Note: the PDK is modified. The flow below ran on ASAP7 with modified .lib files, in which the cells' delays, pin capacitances and power were randomly rescaled. The results are therefore not those of the original ASAP7. The other PDK files (.lef, .gds, wire RC) are unchanged.

===== src/rtl/ifu_pkg.sv =====
// Shared widths, reset default and the prefetch queue payload for the ifu.
package ifu_pkg;

  localparam int unsigned XLEN = 32;
  localparam logic [XLEN-1:0] RESET_PC_DEFAULT = 32'h0000_0000;

  typedef struct packed {
    logic [XLEN-1:0] pc;
    logic [XLEN-1:0] inst;
  } fetch_entry_t;

endpackage


===== src/rtl/ifu_fifo.sv =====
// Synchronous FIFO with flush; used for the instruction queue and the request PC tags.
module ifu_fifo #(
  parameter int unsigned WIDTH = 32,
  parameter int unsigned DEPTH = 4,
  localparam int unsigned CNT_W = $clog2(DEPTH + 1)
) (
  input  logic             clk,
  input  logic             rst_n,
  input  logic             push,
  input  logic             pop,
  input  logic             flush,
  input  logic [WIDTH-1:0] wdata,
  output logic [WIDTH-1:0] rdata,
  output logic             full,
  output logic             empty,
  output logic [CNT_W-1:0] count
);

  localparam int unsigned PTR_W = $clog2(DEPTH);

  logic [WIDTH-1:0] mem [DEPTH];
  logic [PTR_W-1:0] wr_ptr;
  logic [PTR_W-1:0] rd_ptr;
  logic             do_push;
  logic             do_pop;

  assign do_push = push & ~flush;
  assign do_pop  = pop & ~flush & ~empty;
  assign rdata   = mem[rd_ptr];
  assign full    = (count == CNT_W'(DEPTH));
  assign empty   = (count == '0);

  // Storage is cleared on reset so the head reads as zero until the first push.
  always_ff @(posedge clk) begin
    if (!rst_n) begin
      wr_ptr <= '0;
      rd_ptr <= '0;
      count  <= '0;
      for (int unsigned i = 0; i < DEPTH; i++) mem[PTR_W'(i)] <= '0;
    end else if (flush) begin
      wr_ptr <= '0;
      rd_ptr <= '0;
      count  <= '0;
    end else begin
      if (do_push) begin
        mem[wr_ptr] <= wdata;
        wr_ptr      <= wr_ptr + PTR_W'(1);
      end
      if (do_pop) rd_ptr <= rd_ptr + PTR_W'(1);
      count <= count + CNT_W'(do_push) - CNT_W'(do_pop);
    end
  end

  a_no_overflow: assert property (@(posedge clk) disable iff (!rst_n) !(push && !flush && full));
  a_no_underflow: assert property (@(posedge clk) disable iff (!rst_n) !(pop && !flush && empty));

endmodule


===== src/rtl/ifu.sv =====
// Instruction fetch unit: credit-limited word fetch, PC-tagged prefetch queue, redirect flush.
module ifu
  import ifu_pkg::*;
#(
  parameter logic [XLEN-1:0] RESET_PC   = RESET_PC_DEFAULT,
  parameter int unsigned     FIFO_DEPTH = 4
) (
  input  logic            clk,
  input  logic            rst_n,
  input  logic            redirect_i,
  input  logic [XLEN-1:0] redirect_pc_i,
  output logic            imem_req_o,
  output logic [XLEN-1:0] imem_addr_o,
  input  logic            imem_gnt_i,
  input  logic            imem_rvalid_i,
  input  logic [XLEN-1:0] imem_rdata_i,
  output logic            inst_valid_o,
  output logic [XLEN-1:0] inst_o,
  output logic [XLEN-1:0] inst_pc_o,
  input  logic            inst_ready_i
);

  localparam int unsigned CNT_W   = $clog2(FIFO_DEPTH + 1);
  localparam int unsigned SUM_W   = CNT_W + 1;
  localparam int unsigned ENTRY_W = $bits(fetch_entry_t);

  logic [XLEN-1:0]  fetch_pc;
  logic [XLEN-1:0]  fetch_pc_nxt;
  logic [CNT_W-1:0] out_cnt;
  logic [CNT_W-1:0] out_cnt_nxt;
  logic [CNT_W-1:0] drop_cnt;
  logic [CNT_W-1:0] drop_cnt_nxt;
  logic [CNT_W-1:0] q_count;
  logic [CNT_W-1:0] q_count_nxt;
  logic [CNT_W-1:0] tag_count;
  logic             req_q;
  logic             req_nxt;
  logic             grant;
  logic             resp_stale;
  logic             q_push;
  logic             q_pop;
  logic             q_full;
  logic             q_empty;
  logic             tag_full;
  logic             tag_empty;
  logic [XLEN-1:0]  tag_pc;
  fetch_entry_t     q_wdata;
  fetch_entry_t     q_rdata;

  assign grant      = req_q & imem_gnt_i;
  assign resp_stale = redirect_i | (drop_cnt != '0);
  assign q_push     = imem_rvalid_i & ~resp_stale;
  assign q_pop      = ~q_empty & inst_ready_i;
  assign q_wdata    = '{pc: tag_pc, inst: imem_rdata_i};

  // Next-state view; the request flag is registered from it so the credit check stays exact.
  always_comb begin
    fetch_pc_nxt = fetch_pc;
    drop_cnt_nxt = drop_cnt;
    out_cnt_nxt  = out_cnt + CNT_W'(grant) - CNT_W'(imem_rvalid_i);
    q_count_nxt  = redirect_i ? '0 : q_count + CNT_W'(q_push) - CNT_W'(q_pop);
    if (redirect_i) begin
      fetch_pc_nxt = redirect_pc_i & ~XLEN'(3);
      drop_cnt_nxt = out_cnt_nxt;
    end else begin
      if (grant) fetch_pc_nxt = fetch_pc + XLEN'(4);
      if (imem_rvalid_i && (drop_cnt != '0)) drop_cnt_nxt = drop_cnt - CNT_W'(1);
    end
    req_nxt = (SUM_W'(q_count_nxt) + SUM_W'(out_cnt_nxt)) < SUM_W'(FIFO_DEPTH);
  end

  always_ff @(posedge clk) begin
    if (!rst_n) begin
      fetch_pc <= RESET_PC;
      out_cnt  <= '0;
      drop_cnt <= '0;
      req_q    <= 1'b0;
    end else begin
      fetch_pc <= fetch_pc_nxt;
      out_cnt  <= out_cnt_nxt;
      drop_cnt <= drop_cnt_nxt;
      req_q    <= req_nxt;
    end
  end

  // PC of every granted request, popped in order as responses return (stale ones included).
  ifu_fifo #(
    .WIDTH (XLEN),
    .DEPTH (FIFO_DEPTH)
  ) u_tag_fifo (
    .clk   (clk),
    .rst_n (rst_n),
    .push  (grant),
    .pop   (imem_rvalid_i),
    .flush (1'b0),
    .wdata (fetch_pc),
    .rdata (tag_pc),
    .full  (tag_full),
    .empty (tag_empty),
    .count (tag_count)
  );

  ifu_fifo #(
    .WIDTH (ENTRY_W),
    .DEPTH (FIFO_DEPTH)
  ) u_inst_q (
    .clk   (clk),
    .rst_n (rst_n),
    .push  (q_push),
    .pop   (q_pop),
    .flush (redirect_i),
    .wdata (q_wdata),
    .rdata (q_rdata),
    .full  (q_full),
    .empty (q_empty),
    .count (q_count)
  );

  assign imem_req_o   = req_q;
  assign imem_addr_o  = fetch_pc;
  assign inst_valid_o = ~q_empty;
  assign inst_o       = q_rdata.inst;
  assign inst_pc_o    = q_rdata.pc;

  a_credit: assert property (@(posedge clk) disable iff (!rst_n) !(grant && tag_full));
  a_no_orphan: assert property (@(posedge clk) disable iff (!rst_n) !(imem_rvalid_i && tag_empty));
  a_tag_track: assert property (@(posedge clk) disable iff (!rst_n) tag_count == out_cnt);
  a_q_room: assert property (@(posedge clk) disable iff (!rst_n) !(q_push && q_full));

endmodule


===== config.mk =====
export PLATFORM = asap7
export DESIGN_NAME = ifu
export DESIGN_NICKNAME = d
export VERILOG_FILES = /design/src/rtl/ifu_pkg.sv /design/src/rtl/ifu_fifo.sv /design/src/rtl/ifu.sv
export SDC_FILE = /design/constraint.sdc
export NUM_CORES = 1
export LEC_CHECK = 0
export BUFFER_PORTS_ARGS = -buffer_cell BUFx2_ASAP7_75t_R
export CAP_MARGIN = 25
export CORE_UTILIZATION = 45
export CORNER = TC
export CTS_CLUSTER_SIZE = 28
export DETAILED_ROUTE_END_ITERATION = 8
export HOLD_SLACK_MARGIN = 15.0
export PLACE_DENSITY = 0.75
export SLEW_MARGIN = 20
export SYNTH_ARGS = -nofsm -noshare
export SYNTH_HDL_FRONTEND = slang
export SYNTH_SLANG_ARGS = --single-unit
export TC_NLDM_LIB_FILES = /design/modified/asap7sc7p5t_AO_RVT_TT_nldm_211120.lib /design/modified/asap7sc7p5t_INVBUF_RVT_TT_nldm_220122.lib /design/modified/asap7sc7p5t_OA_RVT_TT_nldm_211120.lib /design/modified/asap7sc7p5t_SIMPLE_RVT_TT_nldm_211120.lib /design/modified/asap7sc7p5t_SEQ_RVT_TT_nldm_220123.lib

===== constraint.sdc =====
# times in ps, capacitances in fF
create_clock -name clk -period 330 [get_ports clk]
set_input_delay 82.5 -clock clk [delete_from_list [all_inputs] [get_ports clk]]
set_output_delay 82.5 -clock clk [all_outputs]
set_load 0.5 [all_outputs]

===== asap7_excerpts/config.mk =====
# From asap7/config.mk (excerpt)
# A value set with ?= is a default, which the design's own settings replace.
export DONT_USE_CELLS          = *x1p*_ASAP7* *xp*_ASAP7*
export DONT_USE_CELLS          += SDF* ICG*
export IO_PLACER_H             ?= M4
export IO_PLACER_V             ?= M5
export MIN_ROUTING_LAYER       ?= M2
export MIN_CLK_ROUTING_LAYER   ?= M4
export MAX_ROUTING_LAYER       ?= M7

===== asap7_excerpts/tech.lef =====
# From asap7/lef/asap7_tech_1x_201209.lef (excerpt)
LAYER M1
  TYPE ROUTING ;
  DIRECTION VERTICAL ;
  PITCH 0.036 ;
  WIDTH 0.018 ;
END M1
LAYER M2
  TYPE ROUTING ;
  DIRECTION HORIZONTAL ;
  WIDTH 0.018 ;
  PITCH 0.045 0.036 ;
END M2
LAYER M3
  TYPE ROUTING ;
  DIRECTION VERTICAL ;
  PITCH 0.036 ;
  WIDTH 0.018 ;
END M3
LAYER M4
  TYPE ROUTING ;
  DIRECTION HORIZONTAL ;
  PITCH 0.048 ;
  WIDTH 0.024 ;
END M4
LAYER M5
  TYPE ROUTING ;
  DIRECTION VERTICAL ;
  PITCH 0.048 ;
  WIDTH 0.024 ;
END M5
LAYER M6
  TYPE ROUTING ;
  DIRECTION HORIZONTAL ;
  PITCH 0.064 ;
  WIDTH 0.032 ;
END M6
LAYER M7
  TYPE ROUTING ;
  DIRECTION VERTICAL ;
  PITCH 0.064 ;
  WIDTH 0.032 ;
  TYPE ROUTING ;
  DIRECTION VERTICAL ;
END M7
# From asap7/lef/asap7sc7p5t_28_R_1x_220121a.lef (excerpt)
SITE asap7sc7p5t
  CLASS CORE ;
  SIZE 0.054 BY 0.270 ;
END asap7sc7p5t

===== asap7_excerpts/setRC.tcl =====
# From asap7/setRC.tcl (excerpt)
# Resistance in kohm and capacitance in fF, per um of wire. Final timing uses extracted values instead.
set_layer_rc -layer M2 -resistance 4.62311E-02 -capacitance 1.84542E-01
set_layer_rc -layer M3 -resistance 3.63251E-02 -capacitance 1.53955E-01
set_layer_rc -layer M4 -resistance 2.03083E-02 -capacitance 1.89434E-01
set_layer_rc -layer M5 -resistance 1.93005E-02 -capacitance 1.71593E-01
set_layer_rc -layer M6 -resistance 1.18619E-02 -capacitance 1.76146E-01
set_layer_rc -layer M7 -resistance 1.25311E-02 -capacitance 1.47030E-01
set_wire_rc -signal -resistance 3.23151E-02 -capacitance 1.73323E-01
set_wire_rc -clock -resistance 5.13971E-02 -capacitance 1.44549E-01

===== asap7_excerpts/modified/cells.lib =====
/* modified .lib: these are not the original PDK's values */
/* An excerpt, not the whole library; the values are the modified ones that the flow read. It holds,
   for a selection of cell families, the type with the most total area after synthesis (run 1). It
   also covers part of the worst setup path after layout (run 1). Some of that path's arcs have
   their delay table, with only the index points near the path's slews and loads. Where several
   tables fit an arc's edges, the slowest sets its delay; tables that set no delay on this path are
   left out. The other tables are samples, cut to their first index points. Units and nominal
   conditions, the same in each file, are given once. Other cells, attributes and tables are
   omitted. */
/* /design/modified/asap7sc7p5t_AO_RVT_TT_nldm_211120.lib (modified) */
library (asap7sc7p5t_AO_RVT_TT_nldm_211120) {
  delay_model : table_lookup;
  capacitive_load_unit (1,ff);
  leakage_power_unit : "1pW";
  time_unit : "1ps";
  voltage_unit : "1V";
  input_threshold_pct_fall : 50;
  input_threshold_pct_rise : 50;
  nom_voltage : 0.7;
  output_threshold_pct_fall : 50;
  output_threshold_pct_rise : 50;
  slew_lower_threshold_pct_fall : 10;
  slew_lower_threshold_pct_rise : 10;
  slew_upper_threshold_pct_fall : 90;
  slew_upper_threshold_pct_rise : 90;
  lu_table_template (delay_template_7x7_x1) {
    variable_1 : input_net_transition;
    variable_2 : total_output_net_capacitance;
  }
  power_lut_template (power_template_7x7_x1) {
    variable_1 : input_transition_time;
    variable_2 : total_output_net_capacitance;
  }
  cell (AO21x1_ASAP7_75t_R) {
    area : 0.08748;
    leakage_power () {
      value : 138.32;
    }
    pin (Y) {
      direction : output;
      function : "(A1 * A2) + (B)";
      max_capacitance : 46.08;
      timing () {
        related_pin : "B";
        timing_sense : positive_unate;
        timing_type : combinational;
        when : "(!A1 * A2)";
        cell_fall (delay_template_7x7_x1) {
          index_1 ("10, 20");
          index_2 ("1.44, 2.88");
          values ( \
            "17.828, 21.5651", \
            "19.6305, 23.3738" \
          );
        }
      }
      internal_power () {
        related_pin : "B";
        when : "(!A1 * !A2)";
        rise_power (power_template_7x7_x1) {
          index_1 ("5, 10, 20");
          index_2 ("0.72, 1.44, 2.88");
          values ( \
            "0.0788362, 0.0819983, 0.0845871", \
            "0.0755914, 0.0785749, 0.0812588", \
            "0.0724121, 0.0749266, 0.0783136" \
          );
        }
      }
    }
    pin (A1) {
      direction : input;
      capacitance : 0.628308;
    }
    pin (A2) {
      direction : input;
      capacitance : 0.644123;
    }
    pin (B) {
      direction : input;
      capacitance : 0.644933;
    }
  }
}
/* /design/modified/asap7sc7p5t_INVBUF_RVT_TT_nldm_220122.lib (modified) */
library (asap7sc7p5t_INVBUF_RVT_TT_nldm_211120) {
  lu_table_template (delay_template_7x7_x1) {
    variable_1 : input_net_transition;
    variable_2 : total_output_net_capacitance;
  }
  cell (BUFx12f_ASAP7_75t_R) {
    area : 0.26244;
    pin (Y) {
      direction : output;
      function : "A";
      max_capacitance : 368.64;
      timing () {
        related_pin : "A";
        timing_sense : positive_unate;
        timing_type : combinational;
        cell_fall (delay_template_7x7_x1) {
          index_1 ("20, 40, 80");
          index_2 ("11.52, 23.04, 46.08");
          values ( \
            "20.1438, 23.4447, 29.3173", \
            "25.2209, 28.613, 34.5441", \
            "32.2502, 35.7948, 41.8908" \
          );
        }
      }
    }
    pin (A) {
      direction : input;
      capacitance : 2.36631;
    }
  }
  cell (BUFx16f_ASAP7_75t_R) {
    area : 0.32076;
    pin (Y) {
      direction : output;
      function : "A";
      max_capacitance : 737.28;
      timing () {
        related_pin : "A";
        timing_sense : positive_unate;
        timing_type : combinational;
        cell_fall (delay_template_7x7_x1) {
          index_1 ("10, 20, 40");
          index_2 ("11.52, 23.04, 46.08");
          values ( \
            "18.7774, 21.6855, 26.6343", \
            "21.8816, 24.7801, 29.7321", \
            "27.5145, 30.4586, 35.4256" \
          );
        }
      }
    }
    pin (A) {
      direction : input;
      capacitance : 2.36529;
    }
  }
  cell (BUFx2_ASAP7_75t_R) {
    area : 0.0729;
    leakage_power () {
      value : 173.261;
    }
    pin (Y) {
      direction : output;
      function : "A";
      max_capacitance : 92.16;
    }
    pin (A) {
      direction : input;
      capacitance : 0.539622;
    }
  }
  cell (BUFx3_ASAP7_75t_R) {
    area : 0.08748;
    pin (Y) {
      direction : output;
      function : "A";
      max_capacitance : 92.16;
      timing () {
        related_pin : "A";
        timing_sense : positive_unate;
        timing_type : combinational;
        cell_fall (delay_template_7x7_x1) {
          index_1 ("10, 20");
          index_2 ("1.44, 2.88");
          values ( \
            "15.3996, 17.2758", \
            "18.4989, 20.3586" \
          );
        }
      }
    }
    pin (A) {
      direction : input;
      capacitance : 0.635886;
    }
  }
  cell (INVx1_ASAP7_75t_R) {
    area : 0.04374;
    leakage_power () {
      value : 60.879;
    }
    pin (Y) {
      direction : output;
      function : "!A";
      max_capacitance : 46.08;
      timing () {
        related_pin : "A";
        timing_sense : negative_unate;
        timing_type : combinational;
        cell_rise (delay_template_7x7_x1) {
          index_1 ("5, 10, 20");
          index_2 ("0.72, 1.44, 2.88");
          values ( \
            "7.39065, 10.5301, 16.6658", \
            "9.30832, 12.429, 18.5248", \
            "12.4047, 16.3374, 22.6461" \
          );
        }
      }
    }
    pin (A) {
      direction : input;
      capacitance : 0.626127;
    }
  }
}
/* /design/modified/asap7sc7p5t_OA_RVT_TT_nldm_211120.lib (modified) */
library (asap7sc7p5t_OA_RVT_TT_nldm_211120) {
  lu_table_template (delay_template_7x7_x1) {
    variable_1 : input_net_transition;
    variable_2 : total_output_net_capacitance;
  }
  cell (OA211x2_ASAP7_75t_R) {
    area : 0.11664;
    leakage_power () {
      value : 174.291;
    }
    pin (Y) {
      direction : output;
      function : "(A1 * B * C) + (A2 * B * C)";
      max_capacitance : 92.16;
      timing () {
        related_pin : "A2";
        timing_sense : positive_unate;
        timing_type : combinational;
        cell_fall (delay_template_7x7_x1) {
          index_1 ("20, 40, 80, 160");
          index_2 ("1.44, 2.88, 5.76");
          values ( \
            "27.9189, 31.0032, 35.9587", \
            "33.1141, 36.1602, 41.1178", \
            "41.5694, 44.7715, 49.8675", \
            "53.4355, 56.8994, 62.2576" \
          );
        }
      }
    }
    pin (A1) {
      direction : input;
      capacitance : 0.512497;
    }
    pin (A2) {
      direction : input;
      capacitance : 0.542753;
    }
    pin (B) {
      direction : input;
      capacitance : 0.413503;
    }
    pin (C) {
      direction : input;
      capacitance : 0.424677;
    }
  }
}
/* /design/modified/asap7sc7p5t_SIMPLE_RVT_TT_nldm_211120.lib (modified) */
library (asap7sc7p5t_SIMPLE_RVT_TT_nldm_211120) {
  lu_table_template (delay_template_7x7_x1) {
    variable_1 : input_net_transition;
    variable_2 : total_output_net_capacitance;
  }
  power_lut_template (power_template_7x7_x1) {
    variable_1 : input_transition_time;
    variable_2 : total_output_net_capacitance;
  }
  cell (AND3x1_ASAP7_75t_R) {
    area : 0.08748;
    leakage_power () {
      value : 128.973;
    }
    pin (Y) {
      direction : output;
      function : "(A * B * C)";
      max_capacitance : 46.08;
      timing () {
        related_pin : "A";
        timing_sense : positive_unate;
        timing_type : combinational;
        cell_rise (delay_template_7x7_x1) {
          index_1 ("5, 10");
          index_2 ("0.72, 1.44, 2.88");
          values ( \
            "22.5603, 26.4562, 33.1188", \
            "23.895, 27.8396, 34.4257" \
          );
        }
      }
      internal_power () {
        related_pin : "C";
        rise_power (power_template_7x7_x1) {
          index_1 ("5, 10");
          index_2 ("0.72, 1.44");
          values ( \
            "0.0971113, 0.101347", \
            "0.0939179, 0.0979599" \
          );
        }
      }
    }
    pin (A) {
      direction : input;
      capacitance : 0.760784;
    }
    pin (B) {
      direction : input;
      capacitance : 0.713389;
    }
    pin (C) {
      direction : input;
      capacitance : 0.712454;
    }
  }
  cell (FAx1_ASAP7_75t_R) {
    area : 0.20412;
    leakage_power () {
      value : 188.848;
    }
    pin (CON) {
      direction : output;
      function : "(!A * !B) + (!A * !CI) + (!B * !CI)";
      max_capacitance : 46.08;
      timing () {
        related_pin : "A";
        timing_sense : negative_unate;
        timing_type : combinational;
        cell_rise (delay_template_7x7_x1) {
          index_1 ("5, 10, 20");
          index_2 ("0.72, 1.44");
          values ( \
            "16.1263, 20.8569", \
            "17.4696, 22.2453", \
            "19.8732, 24.6429" \
          );
        }
      }
    }
    pin (SN) {
      direction : output;
      function : "(A * B * !CI) + (A * !B * CI) + (!A * B * CI) + (!A * !B * !CI)";
      max_capacitance : 46.08;
    }
    pin (A) {
      direction : input;
      capacitance : 2.5212;
    }
    pin (B) {
      direction : input;
      capacitance : 2.75546;
    }
    pin (CI) {
      direction : input;
      capacitance : 2.06235;
    }
  }
  cell (NAND2x1_ASAP7_75t_R) {
    area : 0.08748;
    leakage_power () {
      value : 66.6019;
    }
    pin (Y) {
      direction : output;
      function : "(!A) + (!B)";
      max_capacitance : 46.08;
      timing () {
        related_pin : "A";
        timing_sense : negative_unate;
        timing_type : combinational;
        cell_rise (delay_template_7x7_x1) {
          index_1 ("5, 10, 20");
          index_2 ("0.72, 1.44");
          values ( \
            "8.40545, 10.8065", \
            "9.79493, 12.2747", \
            "12.7581, 15.1911" \
          );
        }
      }
    }
    pin (A) {
      direction : input;
      capacitance : 1.20802;
    }
    pin (B) {
      direction : input;
      capacitance : 1.2082;
    }
  }
  cell (NOR2x1_ASAP7_75t_R) {
    area : 0.08748;
    leakage_power () {
      value : 102.578;
    }
    pin (Y) {
      direction : output;
      function : "(!A * !B)";
      max_capacitance : 46.08;
      timing () {
        related_pin : "A";
        timing_sense : negative_unate;
        timing_type : combinational;
        cell_rise (delay_template_7x7_x1) {
          index_1 ("5, 10, 20");
          index_2 ("0.72, 1.44");
          values ( \
            "11.5852, 15.0874", \
            "13.4621, 16.9919", \
            "16.4421, 20.3699" \
          );
        }
      }
    }
    pin (A) {
      direction : input;
      capacitance : 1.15156;
    }
    pin (B) {
      direction : input;
      capacitance : 1.16976;
    }
  }
  cell (OR3x1_ASAP7_75t_R) {
    area : 0.08748;
    leakage_power () {
      value : 131.386;
    }
    pin (Y) {
      direction : output;
      function : "(A) + (B) + (C)";
      max_capacitance : 46.08;
      timing () {
        related_pin : "A";
        timing_sense : positive_unate;
        timing_type : combinational;
        cell_rise (delay_template_7x7_x1) {
          index_1 ("5, 10, 20");
          index_2 ("0.72, 1.44, 2.88");
          values ( \
            "16.897, 20.7835, 28.1695", \
            "19.0251, 22.9043, 30.3019", \
            "22.6764, 26.565, 33.9707" \
          );
        }
      }
    }
    pin (A) {
      direction : input;
      capacitance : 0.786707;
    }
    pin (B) {
      direction : input;
      capacitance : 0.735572;
    }
    pin (C) {
      direction : input;
      capacitance : 0.735953;
    }
  }
  cell (TIELOx1_ASAP7_75t_R) {
    area : 0.04374;
    leakage_power () {
      value : 1.09269;
    }
    pin (L) {
      direction : output;
      function : "0";
    }
  }
  cell (XNOR2x2_ASAP7_75t_R) {
    area : 0.16038;
    leakage_power () {
      value : 189.23;
    }
    pin (Y) {
      direction : output;
      function : "(A * B) + (!A * !B)";
      max_capacitance : 92.16;
      timing () {
        related_pin : "A";
        timing_sense : positive_unate;
        timing_type : combinational;
        when : "B";
        cell_rise (delay_template_7x7_x1) {
          index_1 ("5, 10, 20");
          index_2 ("1.44, 2.88");
          values ( \
            "22.1207, 25.8538", \
            "23.287, 27.0197", \
            "25.5579, 29.2783" \
          );
        }
      }
    }
    pin (A) {
      direction : input;
      capacitance : 1.23527;
    }
    pin (B) {
      direction : input;
      capacitance : 1.19424;
    }
  }
}
/* /design/modified/asap7sc7p5t_SEQ_RVT_TT_nldm_220123.lib (modified) */
library (asap7sc7p5t_SEQ_RVT_TT_nldm_220123) {
  lu_table_template (delay_template_7x7) {
    variable_1 : input_net_transition;
    variable_2 : total_output_net_capacitance;
  }
  power_lut_template (passive_power_template_7x1) {
    variable_1 : input_transition_time;
  }
  cell (DFFHQNx1_ASAP7_75t_R) {
    area : 0.2916;
    leakage_power () {
      value : 289.469;
    }
    pin (QN) {
      direction : output;
      function : "IQN";
      max_capacitance : 46.08;
    }
    pin (CLK) {
      direction : input;
      capacitance : 0.50322;
      internal_power () {
        when : "(!D * !QN)";
        fall_power (passive_power_template_7x1) {
          index_1 ("5, 10");
          values ( \
            "0.568099, 0.564701" \
          );
        }
      }
    }
    pin (D) {
      direction : input;
      capacitance : 0.592351;
    }
    ff (IQN,IQNN) {
      clocked_on : "CLK";
      next_state : "!D";
    }
  }
  cell (DFFHQNx3_ASAP7_75t_R) {
    area : 0.32076;
    pin (QN) {
      direction : output;
      function : "IQN";
      max_capacitance : 92.16;
      timing () {
        related_pin : "CLK";
        timing_sense : non_unate;
        timing_type : rising_edge;
        cell_fall (delay_template_7x7) {
          index_1 ("10, 20, 40");
          index_2 ("5.76, 11.52, 23.04");
          values ( \
            "68.1694, 78.2722, 93.2441", \
            "70.998, 81.1014, 96.0704", \
            "75.8351, 85.9342, 100.907" \
          );
        }
      }
    }
    pin (CLK) {
      direction : input;
      capacitance : 0.503778;
    }
    pin (D) {
      direction : input;
      capacitance : 0.592201;
    }
    ff (IQN,IQNN) {
      clocked_on : "CLK";
      next_state : "!D";
    }
  }
}

Results with the modified .lib:
# Yosys cells after proc, flatten, opt, wreduce, memory -nomap -nowiden
# Memory sizes are Yosys's and may differ from the RTL's. A register that Yosys moved wholly into a read port is not among the register bits.
# Cells that the tools add are included.
[classes]
n_addsub = 15
order_cmp = 1
n_mux = 23
bitwise_logic = 13
reduce_logical = 9
[ops]
columns = ["op", "n"]
rows = [
  ["32-bit two-way mux", 3],
  ["64-bit two-way mux", 1],
  ["64-bit OR reduction", 1],
  ["32-bit by 3-bit adder with 32-bit output, second input constant", 1],
  ["32-bit OR reduction", 1],
  ["3-bit by 1-bit adder with 3-bit output", 4],
  ["2-bit two-way mux", 6],
  ["3-bit by 1-bit subtractor with 3-bit output", 4],
  ["1-bit two-way mux", 10],
  ["3-bit two-way mux", 3],
  ["2-bit by 1-bit adder with 2-bit output, second input constant", 4],
  ["1-bit bitwise AND", 7],
  ["3-bit zero test", 2],
  ["1-bit inverter", 5],
  ["3-bit by 3-bit adder with 4-bit output", 1],
  ["4-bit by 3-bit less-than comparator with 1-bit output, second input constant", 1],
  ["2-bit nonzero test", 2],
  ["3-bit nonzero test", 1],
  ["3-bit by 1-bit subtractor with 3-bit output, second input constant", 1],
  ["2-bit OR reduction", 1],
  ["1-bit logical AND", 1],
  ["1-bit bitwise OR", 1],
]
[word_totals]
ff_bits = 53
ram_bits = 384
inputBits = 70
out_inout_bits = 98
wordCells = 74
n_memories = 2
[memory_table]
columns = ["name", "words", "width", "rd", "rd_clocked_by_memory_dff", "wr", "line", "text"]
rows = [
  ["u_inst_q.mem", 4, 64, 1, 1, 4, "ifu_fifo.sv:21", "logic [WIDTH-1:0] mem [DEPTH];"],
  ["u_tag_fifo.mem", 4, 32, 1, 1, 4, "ifu_fifo.sv:21", ""],
]

# Logic depth before layout (Yosys ltp)
# Gate-level depths: netlist (run 1).
[depth]
word_depth = 11
depth_mapped = 10
mapped_depth_nobuf = 9

# By module
# From an unflattened synthesis (run 1), not the netlist that was laid out.
[unflattened]
cells_unflattened = 2582
hier_area_um2 = 311.852
[modules_own_cells]
columns = ["mod", "n_inst", "cells_each", "area_per_inst_um2"]
rows = [
  ["ifu_fifo at u_inst_q", 1, 1500, 181.900],
  ["ifu_fifo at u_tag_fifo", 1, 767, 93.312],
  ["ifu", 1, 315, 36.640],
]

# Least setup slack after synthesis (run 1)
# OpenSTA, ideal clock, no wires.
[synth_timing]
path_type = "input-to-reg"
startpoint = "in imem_gnt_i"
endpoint = "reg req_q, in the netlist imem_req_o"
setup_ps = 14.0
t_arrival_ps = 355.0
t_required_ps = 316.0
setup_slack_ps = -38.9
path_stages = 8
cell_sequence = "AND2x2 > BUFx2 > XNOR2x2 > OR2x2 > FAx1 > NAND2x1 > OA31x2 > OA31x2"
[synth_via]
elab_chain_len = 5
[synth_lines]
columns = ["item", "line", "text"]
rows = [
  ["start, declared", "ifu.sv:14", "input logic imem_gnt_i,"],
  ["1-bit bitwise AND", "ifu.sv:50", "assign grant = req_q & imem_gnt_i;"],
  ["3-bit by 1-bit adder with 3-bit output", "ifu.sv:60", "out_cnt_nxt = out_cnt + CNT_W'(grant) - CNT_W'(imem_rvalid_i);"],
  ["3-bit by 1-bit subtractor with 3-bit output", "ifu.sv:60", ""],
  ["net out_cnt_nxt[1]", "ifu.sv:30", "logic [CNT_W-1:0] out_cnt_nxt;"],
  ["3-bit by 3-bit adder with 4-bit output", "ifu.sv:69", "req_nxt = (SUM_W'(q_count_nxt) + SUM_W'(out_cnt_nxt)) < SUM_W'(FIFO_DEPTH);"],
  ["4-bit by 3-bit less-than comparator with 1-bit output", "ifu.sv:69", ""],
  ["end signal, assigned", "ifu.sv:82", "req_q <= req_nxt;"],
  ["end, declared", "ifu.sv:36", "logic req_q;"],
]
# The timed path passes the listed nets, and every way through them passes these cells.
# A chain may end at the register's enable or synchronous reset.

# The excerpt's cells in the synthesized netlist (run 1)
[synth_cells_by_type]
columns = ["cell_type", "n", "area_um2"]
rows = [
  ["DFFHQNx1", 423, 123.347],
  ["AO21x1", 460, 40.241],
  ["AND3x1", 258, 22.570],
  ["OA211x2", 152, 17.729],
  ["BUFx2", 223, 16.257],
  ["INVx1", 357, 15.615],
  ["NAND2x1", 160, 13.997],
  ["NOR2x1", 108, 9.448],
  ["OR3x1", 92, 8.048],
  ["XNOR2x2", 23, 3.689],
  ["FAx1", 3, 0.612],
  ["BUFx3", 4, 0.350],
  ["TIELOx1", 1, 0.044],
  ["types not in the excerpt (20)", 222, 24.436],
  ["total", 2486, 296.382],
]

# Worst setup path after layout (run 1), arc by arc
# With extracted wires. A load is pins plus wire; the timer also models wire resistance, so a delay can differ from the table's value at that load.
[layout_launch]
path_type = "reg-to-output"
launch_clock_arrival_ps = 77.1
[layout_path_arcs]
columns = ["cell_type", "pins", "edge_in_out", "wire_delay_in_ps", "input_transition_ps", "load_fF", "cell_delay_ps"]
rows = [
  ["DFFHQNx3", "CLK to QN", "rise to fall", 0.0, 13.4, 5.95, 69.2],
  ["BUFx12f", "A to Y", "fall to fall", 1.0, 35.0, 12.52, 23.4],
  ["BUFx16f", "A to Y", "fall to fall", 2.4, 14.1, 40.40, 21.0],
  ["OA211x2", "A2 to Y", "fall to fall", 14.5, 50.4, 0.86, 34.1],
  ["AO21x1", "B to Y", "fall to fall", 0.1, 10.4, 1.46, 17.9],
  ["BUFx3", "A to Y", "fall to fall", 0.2, 11.6, 0.64, 14.9],
]
[layout_capture]
t_arrival_ps = 275.6
t_required_ps = 247.5
setup_slack_ps = -28.1

Results with the modified .lib:
==> flow_metrics.py, run 1 <==
metrics = {
    "status": {
        "status": "finished, violations left",
        "violations": "max-slew violations, negative setup slack",
    },
    "floorplanning": {
        "start_util": 0.456,
        "die-area_sq_um": 765,
        "io_pins": 168,
        "row_count": 94,
        "die_w_um": 27.7,
        "coreArea_sq_um": 650,
        "die_h_um": 27.7,
    },
    "yosys": {
        "yosys_warnings": 1,
        "synth-simple-area-share": 0.218,
        "synthAdderAreaFrac": 0.00207,
        "syn_inst": 2486,
        "yosysUniqueCellTypes": 33,
        "netlist_area_sq_um": 296,
        "syn_avg_cell_area_sq_um": 0.119,
        "synth-xor-area-share": 0.0135,
        "synth.most_common_cell": "AO21x1",
        "ys_seq_area_frac": 0.416,
        "yosysTopAreaCell": "DFFHQNx1",
        "yosysTopAreaCellShare": 0.416,
        "ys.flop_type": "DFFHQNx1",
        "synth-compound-area-share": 0.240,
        "synth_area_leaders": "DFFHQNx1, AO21x1, AND3x1",
        "synth-seq-cells": 423,
        "async_reset_ff_frac": 0,
        "synth_common_cells": "AO21x1, DFFHQNx1, INVx1, AND3x1, BUFx2",
        "synth_comb_area_leader": "compound AO/OA/AOI/OAI gates",
    },
    "setup_path": {
        "worstSetupPathType": "reg2out",
        "arrival_ps": 276,
        "reg2reg_from": "imem_addr_o[6]",
        "crit_chain": "BUFx12f, BUFx16f, OA211x2, AO21x1, BUFx3",
        "end_kind": "output pin",
        "max_stage_delay_ps": 69,
        "path_delay_family": "flip-flops",
        "crit_required_ps": 248,
        "worstPathMaxFanout": 40,
        "cp_num_buf_inv": 3,
        "slowest_stage": "DFFHQNx3",
        "critPathLaunchType": "flop",
    },
    "pwr": {
        "power_mw": 3.02,
        "internal_power_mw": 2.13,
        "combinationalPowerShare": 0.154,
        "p_clk_frac": 0.312,
        "seq_power_share": 0.534,
        "ir_drop_uv": 4400,
        "switching_share": 0.293,
        "p_leak_nw": 427,
        "powerDensity_mw_per_mm2": 9130,
        "switchingPower_mw": 0.882,
    },
    "place": {
        "post-place-ws_ps": -10.3,
        "gp_congestion": 0.557,
        "portBuffers": 161,
        "dpl.hpwl_um": 4370,
    },
    "final_layout": {
        "multi_input_area_sq_um": 142,
        "drive_above_1_share": 0.238,
        "fill_cells": 3178,
        "layout-area-overhead-vs-synth_pct": 11.4,
        "fin_nets": 2676,
        "antennaDiodeCount": 0,
        "seq_area_sq_um": 123,
    },
    "timing": {
        "timing.fmax_ghz": 2.79,
        "skew_ps": 8.40,
        "rsz0062_at_grt": "yes",
        "slew_violations": 61,
        "finalCritPeriodShare": 1.09,
        "finalSetupTns_ps": -936,
        "worst_slew_pin_slew_ps": 341,
        "finalSetupViolCount": 62,
        "min_period_ps": 358,
        "worst_slack_ps": -28.1,
        "slew_headroom": -0.0670,
        "hold_violations": 0,
    },
    "routing": {
        "drt-pass1-iter-count": 4,
        "wl_m2_um": 2450,
        "wl_m3_um": 3280,
        "wl_m4_um": 832,
        "drc_errors": 0,
        "vias": 22100,
        "highest_layer": "M5",
        "via_per_inst": 7.75,
        "ant_nets": 0,
        "first_iter_violations": 551,
        "wl_um": 6690,
        "wl_per_cell_um": 2.34,
    },
    "cts": {
        "cts_root_buf": "BUFx8",
        "htreeDepth": 1,
        "cts_tree": "done",
        "cts_buffers": 24,
        "cts.clk_slew.worst_paths_ps": 18,
        "clk_latency_ps": 81,
        "cts_sinks": 423,
        "cts.path.max_buffers": 3,
    },
    "global_routing": {
        "grt_pass1_vias": 20300,
        "grt_pass1_wl_um": 10200,
        "grt_use_total": 0.101,
        "grt_max_degree": 143,
        "gr-total-overflow": 0,
    },
    "job": {
        "cap_violations": 0,
    },
    "worst_hold_path": {
        "min-delay-start": "imem_rdata_i[3]",
        "min_path_type": "in2reg",
    },
}
routing by layer:
layer,global-route usage,up-vias
M7,0,-
M6,0,0
M5,0.0123,0
M2,0.243,11900
M1,-,8493
M3,0.214,1594
M4,0.0202,134
layout by cell type, fill, tap and decap left out, types with 8 or more instances in the layout:
cell / n
NOR2x2: 9
AO32x1: 9
OAI21x1: 74
AND3x1: 258
INVx3: 10
OA211x2: 152
INVx1: 354
OR3x1: 92
AND2x2: 38
DFFHQNx1: 420
XNOR2x2: 23
BUFx12f: 8
BUFx2: 139
AND4x1: 35
NOR2x1: 99
OR4x1: 14
AO21x1: 460
BUFx3: 103
BUFx16f: 26
NAND2x2: 8
BUFx6f: 55
NAND2x1: 152
OA21x2: 15
logic make-up (layout without fill, tap and decap cells):
family / count (synthesis) / after routing
AO/OA/AOI/OAI: 723 / 723
flip-flops: 423 / 423
adder cells (fa/ha/maj): 3 / 3
XOR/XNOR: 25 / 25
buffers and inverters: 586 / 715
AND/OR/NAND/NOR: 725 / 725
other: 1 / 4
per-stage QoR:
step | hold slack [ps] | instance area [sq um] | util | cells
after detailed placement | 43.4 | 315 | 0.485 | 2798
after global routing | 16.2 | 330 | 0.508 | 2854
after global placement | 43.1 | 315 | 0.485 | 2798
after floorplan | 41.9 | 297 | - | 2489
final | 17.4 | 330 | 0.508 | 2854
after CTS | 16.8 | 327 | 0.504 | 2846
flip-flops by register name, summed over array words and instances (netlist names), named ones only:
| name | cells |
|---|---|
| drop_cnt | 3 |
| imem_addr_o | 30 |
| u_inst_q.count | 3 |
| u_inst_q.rd_ptr | 2 |
| out_cnt | 3 |
| u_tag_fifo.rd_ptr | 2 |
| u_inst_q.mem | 248 |
| u_tag_fifo.count | 3 |
| u_tag_fifo.wr_ptr | 2 |
| u_inst_q.wr_ptr | 2 |
| u_tag_fifo.mem | 120 |
| imem_req_o | 1 |
repair_timing:
action                     4_1_cts  5_1_grt
pin swaps                        1       18
setup endpoints to repair       62       67
hold buffers                     2        0
setup buffers                    2        6
gates cloned                     3        4
gates resized for setup         46       44
hold endpoints to repair         2        0
worst register-to-register path, delay by kind of cell (launching register included):
family          cells  stage delay [ps]
buf+inv             2               44
xor+xnor            1               30
flops               1               46
simple gates        3              172
compound gates      1               17
cell type report:
class,count,share of cell area
clock buffer,32,0.0270
clock inverter,9,0.00207
inverter,357,0.0475
multi-input combinational,1476,0.429
sequential,423,0.374
tap,236,0.0208
tie,4,0.000530
timing repair buffer,317,0.0999
path summary, 6_finish.rpt:
path	endpoint	slack (ps)	depth (start not counted)
worst max-delay path	inst_o[15]	-28	5
worst min-delay path	u_inst_q.mem[2][3]	17	2
worst max register to register	imem_addr_o[16]	8	7
worst min register to register	u_tag_fifo.mem[3][27]	43	1
power groups by stage:
stage | sequential (mW) | clock (mW) | combinational [mW]
floorplan | 1.65 | 0 | 0.361
global placement | 1.66 | 0 | 0.454
detailed placement | 1.66 | 0 | 0.460
CTS | 1.61 | 0.947 | 0.462
global route | 1.61 | 0.986 | 0.486
finish | 1.61 | 0.940 | 0.466
Power figures use the tool's default switching activity.
==> run 2, diff against run 1 <==
CTS_BUF_LIST = BUFx8_ASAP7_75t_R   (was default)
Results with the modified .lib:
==> run 2 against run 1 <==
  * Global-route usage grew 0.25 points
  * The flow finishes with violations (negative setup slack)
  * Highest routed layer unchanged
  * First-iteration DRC count rose by 6.5%
  * Final cell count is 1.9% higher
  * Combinational power about the same
  * Clock-buffer cell count rose by 27
  * Via count rose by 1.1%
  * Critical path depth stayed put
  * Sequential power is essentially flat
  * Routed wire length grew 2.6%
  * Hold slack improved by 5.4 ps
  * Sequential share of layout area shrank 0.44 points
  * Sequential cell count is the same
==> flow_metrics.py, run 2 (synthesized netlist as in run 1, its figures left out) <==
metrics = {
    "timing": {
        "finalSetupViolCount": 62,
        "worst_slew_pin_slew_ps": 311,
        "slew_violations": 0,
        "min_period_ps": 347,
        "whs_ps": 22.9,
        "worst_slack_ps": -16.5,
        "rsz0062_at_grt": "yes",
        "slew_headroom": 0.0287,
        "finalCritPeriodShare": 1.05,
        "timing.fmax_ghz": 2.89,
        "skew_ps": 5.56,
        "hold_violations": 0,
    },
    "floorplanning": {
        "io_pins": 168,
        "die-area_sq_um": 765,
        "die_h_um": 27.7,
        "row_count": 94,
        "coreArea_sq_um": 650,
        "die_w_um": 27.7,
        "start_util": 0.456,
    },
    "routing": {
        "drc_errors": 0,
        "via_per_inst": 7.68,
        "drt-pass1-iter-count": 4,
        "first_iter_violations": 587,
        "wl_m2_um": 2490,
        "wl_um": 6860,
        "ant_nets": 0,
        "wl_per_cell_um": 2.36,
        "vias": 22300,
        "wl_m4_um": 894,
        "wl_m3_um": 3320,
    },
    "cts": {
        "clk_latency_ps": 75,
        "cts.clk_slew.worst_paths_ps": 14,
        "cts_root_buf": "BUFx8",
        "ctsHoldBuffers": 0,
        "htreeDepth": 2,
        "cts_tree": "done",
        "cts.path.max_buffers": 3,
        "cts_buffers": 52,
        "cts_sinks": 423,
    },
    "final_layout": {
        "fin_nets": 2710,
        "layout-area-overhead-vs-synth_pct": 12.8,
        "final_common_cell": "AO21x1",
        "largest-register": "u_inst_q.mem",
        "drive_above_1_share": 0.243,
        "largest_reg_flops": 248,
        "final_cell_mix": "AO21x1, DFFHQNx1, INVx1, AND3x1, NAND2x1",
        "fill_cells": 3196,
        "antennaDiodeCount": 0,
    },
    "pwr": {
        "power_mw": 3.06,
        "powerDensity_mw_per_mm2": 9150,
        "ir_drop_uv": 3310,
        "p_leak_nw": 436,
    },
    "global_routing": {
        "gr-total-overflow": 0,
        "grt_use_total": 0.104,
        "grt_pass1_wl_um": 10400,
        "grt_max_degree": 143,
        "grt_pass1_vias": 20600,
    },
    "status": {
        "violations": "negative setup slack",
        "status": "finished, violations left",
    },
    "setup_path": {
        "critPathLaunchType": "flop",
        "reg2reg_from": "imem_addr_o[6]",
        "crit_required_ps": 248,
        "arrival_ps": 264,
        "regToRegSetupSlack_ps": 9,
        "rr_endpoint": "imem_addr_o[22]",
        "r2r_cells": 7,
        "endpoint": "inst_pc_o[28]",
        "worstPathMaxFanout": 28,
        "end_kind": "output pin",
        "worstSetupPathType": "reg2out",
    },
    "place": {
        "portBuffers": 161,
        "dpl.hpwl_um": 4370,
        "gp_congestion": 0.557,
    },
    "worst_hold_path": {
        "min_path_type": "in2reg",
        "whs_path_depth": 2,
    },
    "job": {
        "cap_violations": 0,
    },
}
-- run 2: changes by cell type in the layout (fill, tap and decap cells not counted), moves of 3 or more --
cell,previous run,this run
BUFx8,6,60
INVx3,10,7
NAND2x2,8,3
BUFx3,103,107
INVx1,354,379
NAND2x1,152,157
BUFx12f,8,17
BUFx2,139,131
BUFx16f,26,4
-- run 2: worst min path at each step --
stage,end,from,slack [ps]
finish,imem_addr_o[14],redirect_pc_i[14],23
global placement,u_tag_fifo.mem[3][27],u_tag_fifo.mem[3][27],43
detailed placement,u_tag_fifo.mem[3][27],u_tag_fifo.mem[3][27],43
CTS,imem_addr_o[14],redirect_pc_i[14],17
floorplan,u_tag_fifo.mem[3][27],u_tag_fifo.mem[3][27],42
global route,imem_addr_o[14],redirect_pc_i[14],17
-- run 2: worst max-delay path, cell delays in order, from the launching register on --
cell	delay, ps
DFFHQNx3	74
BUFx3	26
BUFx12f	18
OA211x2	30
AO21x1	17
BUFx2	15
-- run 2: area by class of cell --
type	instances	area (sq um)	area share
Tie cell	4	0.175	0.000523
Clock buffer	59	10.3	0.0309
Inverter	357	15.7	0.0469
Timing Repair Buffer	323	34.9	0.104
Sequential cell	423	123	0.369
Clock inverter	31	1.55	0.00462
Multi-Input combinational cell	1476	141	0.423
Tap cell	236	6.88	0.0206
-- run 2: metrics by stage --
stage | setup TNS, ps | instances | util | area, sq um | setup WS [ps]
finish | -712 | 2909 | 0.515 | 334 | -16.5
global route | -1254 | 2909 | 0.515 | 334 | -23.6
CTS | -646 | 2894 | 0.508 | 330 | -13.9
detailed placement | -10.3 | 2798 | 0.485 | 315 | -10.3
global placement | -10.3 | 2798 | 0.485 | 315 | -10.3
floorplan | -171 | 2489 | - | 297 | -25.9
-- run 2: repair_timing --
action / in CTS / in global routing
setup buffers: 1 / 2
gates resized for setup: 54 / 53
cloned: 5 / 12
endpoints found under the setup margin: 62 / 66
pin swaps: 1 / 10
-- run 2: routing by layer --
| metal | up-vias | global-route usage | share of wire |
|---|---|---|---|
| M7 | - | 0 | 0 |
| M4 | 166 | 0.0258 | 0.13 |
| M2 | 12000 | 0.244 | 0.36 |
| M5 | 0 | 0.0188 | 0.022 |
| M6 | 0 | 0 | 0 |
| M1 | 8582 | - | - |
| M3 | 1612 | 0.215 | 0.48 |
-- run 2: report_power, final --
part           internal (mW)  switching (mW)
Clock                  0.417           0.562
Sequential              1.58          0.0313
Combinational          0.166           0.298
Total                   2.17           0.892
==> run 3, diff against run 2 <==
CORE_UTILIZATION = 50   (was 45)
PLACE_DENSITY = 0.81   (was 0.75)
Results with the modified .lib:
==> run 3 against run 2 <==
  * The run still ends with negative setup slack unresolved
  * Via count hardly changed
  * Non-clock buffer count grew 9
  * Final cell count shrank 1.7%
  * Routed wire length is 1.8% lower
  * Clock power grew 8%
  * Sequential cell count stayed put
  * Sequential share of layout area grew 0.11 points
  * Critical path depth unchanged
  * Largest cell class unchanged
  * Global-route usage is 0.92 points higher
  * Hold slack better by 1.7 ps
==> flow_metrics.py, run 3 (synthesized netlist as in run 1, its figures left out) <==
metrics = {
    "timing": {
        "skew_ps": 5.07,
        "hold_violations": 0,
        "worst_slack_ps": -14.1,
        "slew_violations": 0,
        "rsz0062_at_grt": "yes",
        "timing.fmax_ghz": 2.91,
        "whs_ps": 24.5,
        "finalSetupViolCount": 62,
        "finalCritPeriodShare": 1.04,
        "min_period_ps": 344,
        "slew_headroom": 0.451,
        "worst_slew_pin_slew_ps": 176,
    },
    "setup_path": {
        "worstPathMaxFanout": 29,
        "path_delay_family": "flip-flops",
        "max_stage_delay_ps": 68,
        "arrival_ps": 262,
        "crit_chain": "BUFx6f, BUFx6f, OA211x2, AO21x1, BUFx2",
        "worstSetupPathType": "reg2out",
        "critPathLaunchType": "flop",
        "cp_num_buf_inv": 3,
        "slowest_stage": "DFFHQNx3",
        "end_kind": "output pin",
        "crit_required_ps": 248,
        "crit_top_cell": "BUFx6f",
    },
    "routing": {
        "drt-pass1-iter-count": 4,
        "wl_per_cell_um": 2.35,
        "wl_m3_um": 3370,
        "drc_errors": 0,
        "vias": 22300,
        "ant_nets": 0,
        "highest_layer": "M5",
        "wl_m2_um": 2360,
        "first_iter_violations": 816,
        "wl_um": 6740,
        "wl_m4_um": 848,
        "via_per_inst": 7.81,
    },
    "cts": {
        "ctsHoldBuffers": 0,
        "cts.path.max_buffers": 3,
        "cts_sinks": 423,
        "cts_tree": "done",
        "cts_root_buf": "BUFx8",
        "cts_buffers": 49,
        "htreeDepth": 2,
        "cts.clk_slew.worst_paths_ps": 14,
        "clk_latency_ps": 73,
    },
    "pwr": {
        "powerDensity_mw_per_mm2": 9400,
        "ir_drop_uv": 3560,
        "p_leak_nw": 436,
    },
    "floorplanning": {
        "io_pins": 168,
        "coreArea_sq_um": 584,
        "die_h_um": 26.3,
        "die-area_sq_um": 694,
        "row_count": 89,
        "die_w_um": 26.3,
        "start_util": 0.508,
    },
    "job": {
        "cap_violations": 0,
    },
    "global_routing": {
        "gr-total-overflow": 0,
        "grt_pass1_wl_um": 10400,
        "grt_pass1_vias": 20400,
        "grt_max_degree": 123,
        "grt_use_total": 0.113,
    },
    "final_layout": {
        "final_cells": 2861,
        "final_common_cell": "AO21x1",
        "antennaDiodeCount": 0,
        "fill_cells": 2776,
        "largest_reg_flops": 248,
        "drive_above_1_share": 0.247,
        "layout-area-overhead-vs-synth_pct": 12.5,
        "largest-register": "u_inst_q.mem",
        "fin_nets": 2716,
        "final_cell_mix": "AO21x1, DFFHQNx1, INVx1, AND3x1, NAND2x1",
    },
    "place": {
        "gp_congestion": 0.578,
        "dp_cells": 2746,
        "portBuffers": 161,
        "dpl.hpwl_um": 4300,
    },
    "status": {
        "status": "finished, violations left",
        "violations": "negative setup slack",
    },
    "worst_hold_path": {
        "min_path_type": "in2reg",
    },
}
run 3: path summary, 6_finish.rpt:
path / endpoint / start / slack, ps / depth (start not counted)
setup / recovery: inst_o[13] / flop / -14 / 5
hold / removal: imem_addr_o[14] / redirect_pc_i[14] / 25 / 2
setup reg to reg: imem_addr_o[28] / imem_addr_o[5] / 3 / 6
hold reg to reg: u_tag_fifo.mem[3][27] / u_tag_fifo.mem[3][27] / 43 / 1
run 3: what timing repair did:
item                       in CTS  in global routing
setup endpoints to repair      64                 66
pin swaps                       1                  9
resized for setup              64                 26
cloned                         12                  4
setup buffers                   5                  4
run 3: through the flow:
| stage | TNS (ps) | cell area [sq um] | total power, mW | util | worst slack (ps) |
|---|---|---|---|---|---|
| final | -549 | 333 | 3.13 | 0.571 | -14.1 |
| after global routing | -1143 | 333 | 3.21 | 0.571 | -23.1 |
| after CTS | -684 | 331 | 3.14 | 0.567 | -14.6 |
| after detailed placement | -12.0 | 314 | 2.11 | 0.537 | -12.0 |
| after global placement | -10.4 | 314 | 2.10 | 0.537 | -10.4 |
| after floorplan | -171 | 297 | 2.01 | - | -25.9 |
run 3: final cells by class:
class / instances / area (sq um) / share of cell area
tap: 178 / 5.19 / 0.0156
inverter: 357 / 15.7 / 0.0471
timing repair buffer: 332 / 34.4 / 0.103
clock inverter: 20 / 1.08 / 0.00324
multi-input combinational: 1476 / 141 / 0.423
sequential: 423 / 123 / 0.370
clock buffer: 71 / 12.4 / 0.0373
tie: 4 / 0.175 / 0.000525
run 3: routing by layer:
| metal | global-route usage | up-vias |
|---|---|---|
| M7 | 0 | - |
| M6 | 0 | 0 |
| M5 | 0.0187 | 0 |
| M4 | 0.0256 | 182 |
| M3 | 0.240 | 1576 |
| M2 | 0.262 | 12000 |
| M1 | - | 8598 |
run 3: where the power goes:
part	internal, mW	switching, mW	leakage (nW)
Combinational	0.161	0.298	296
Clock	0.495	0.568	22.6
Sequential	1.58	0.0292	117
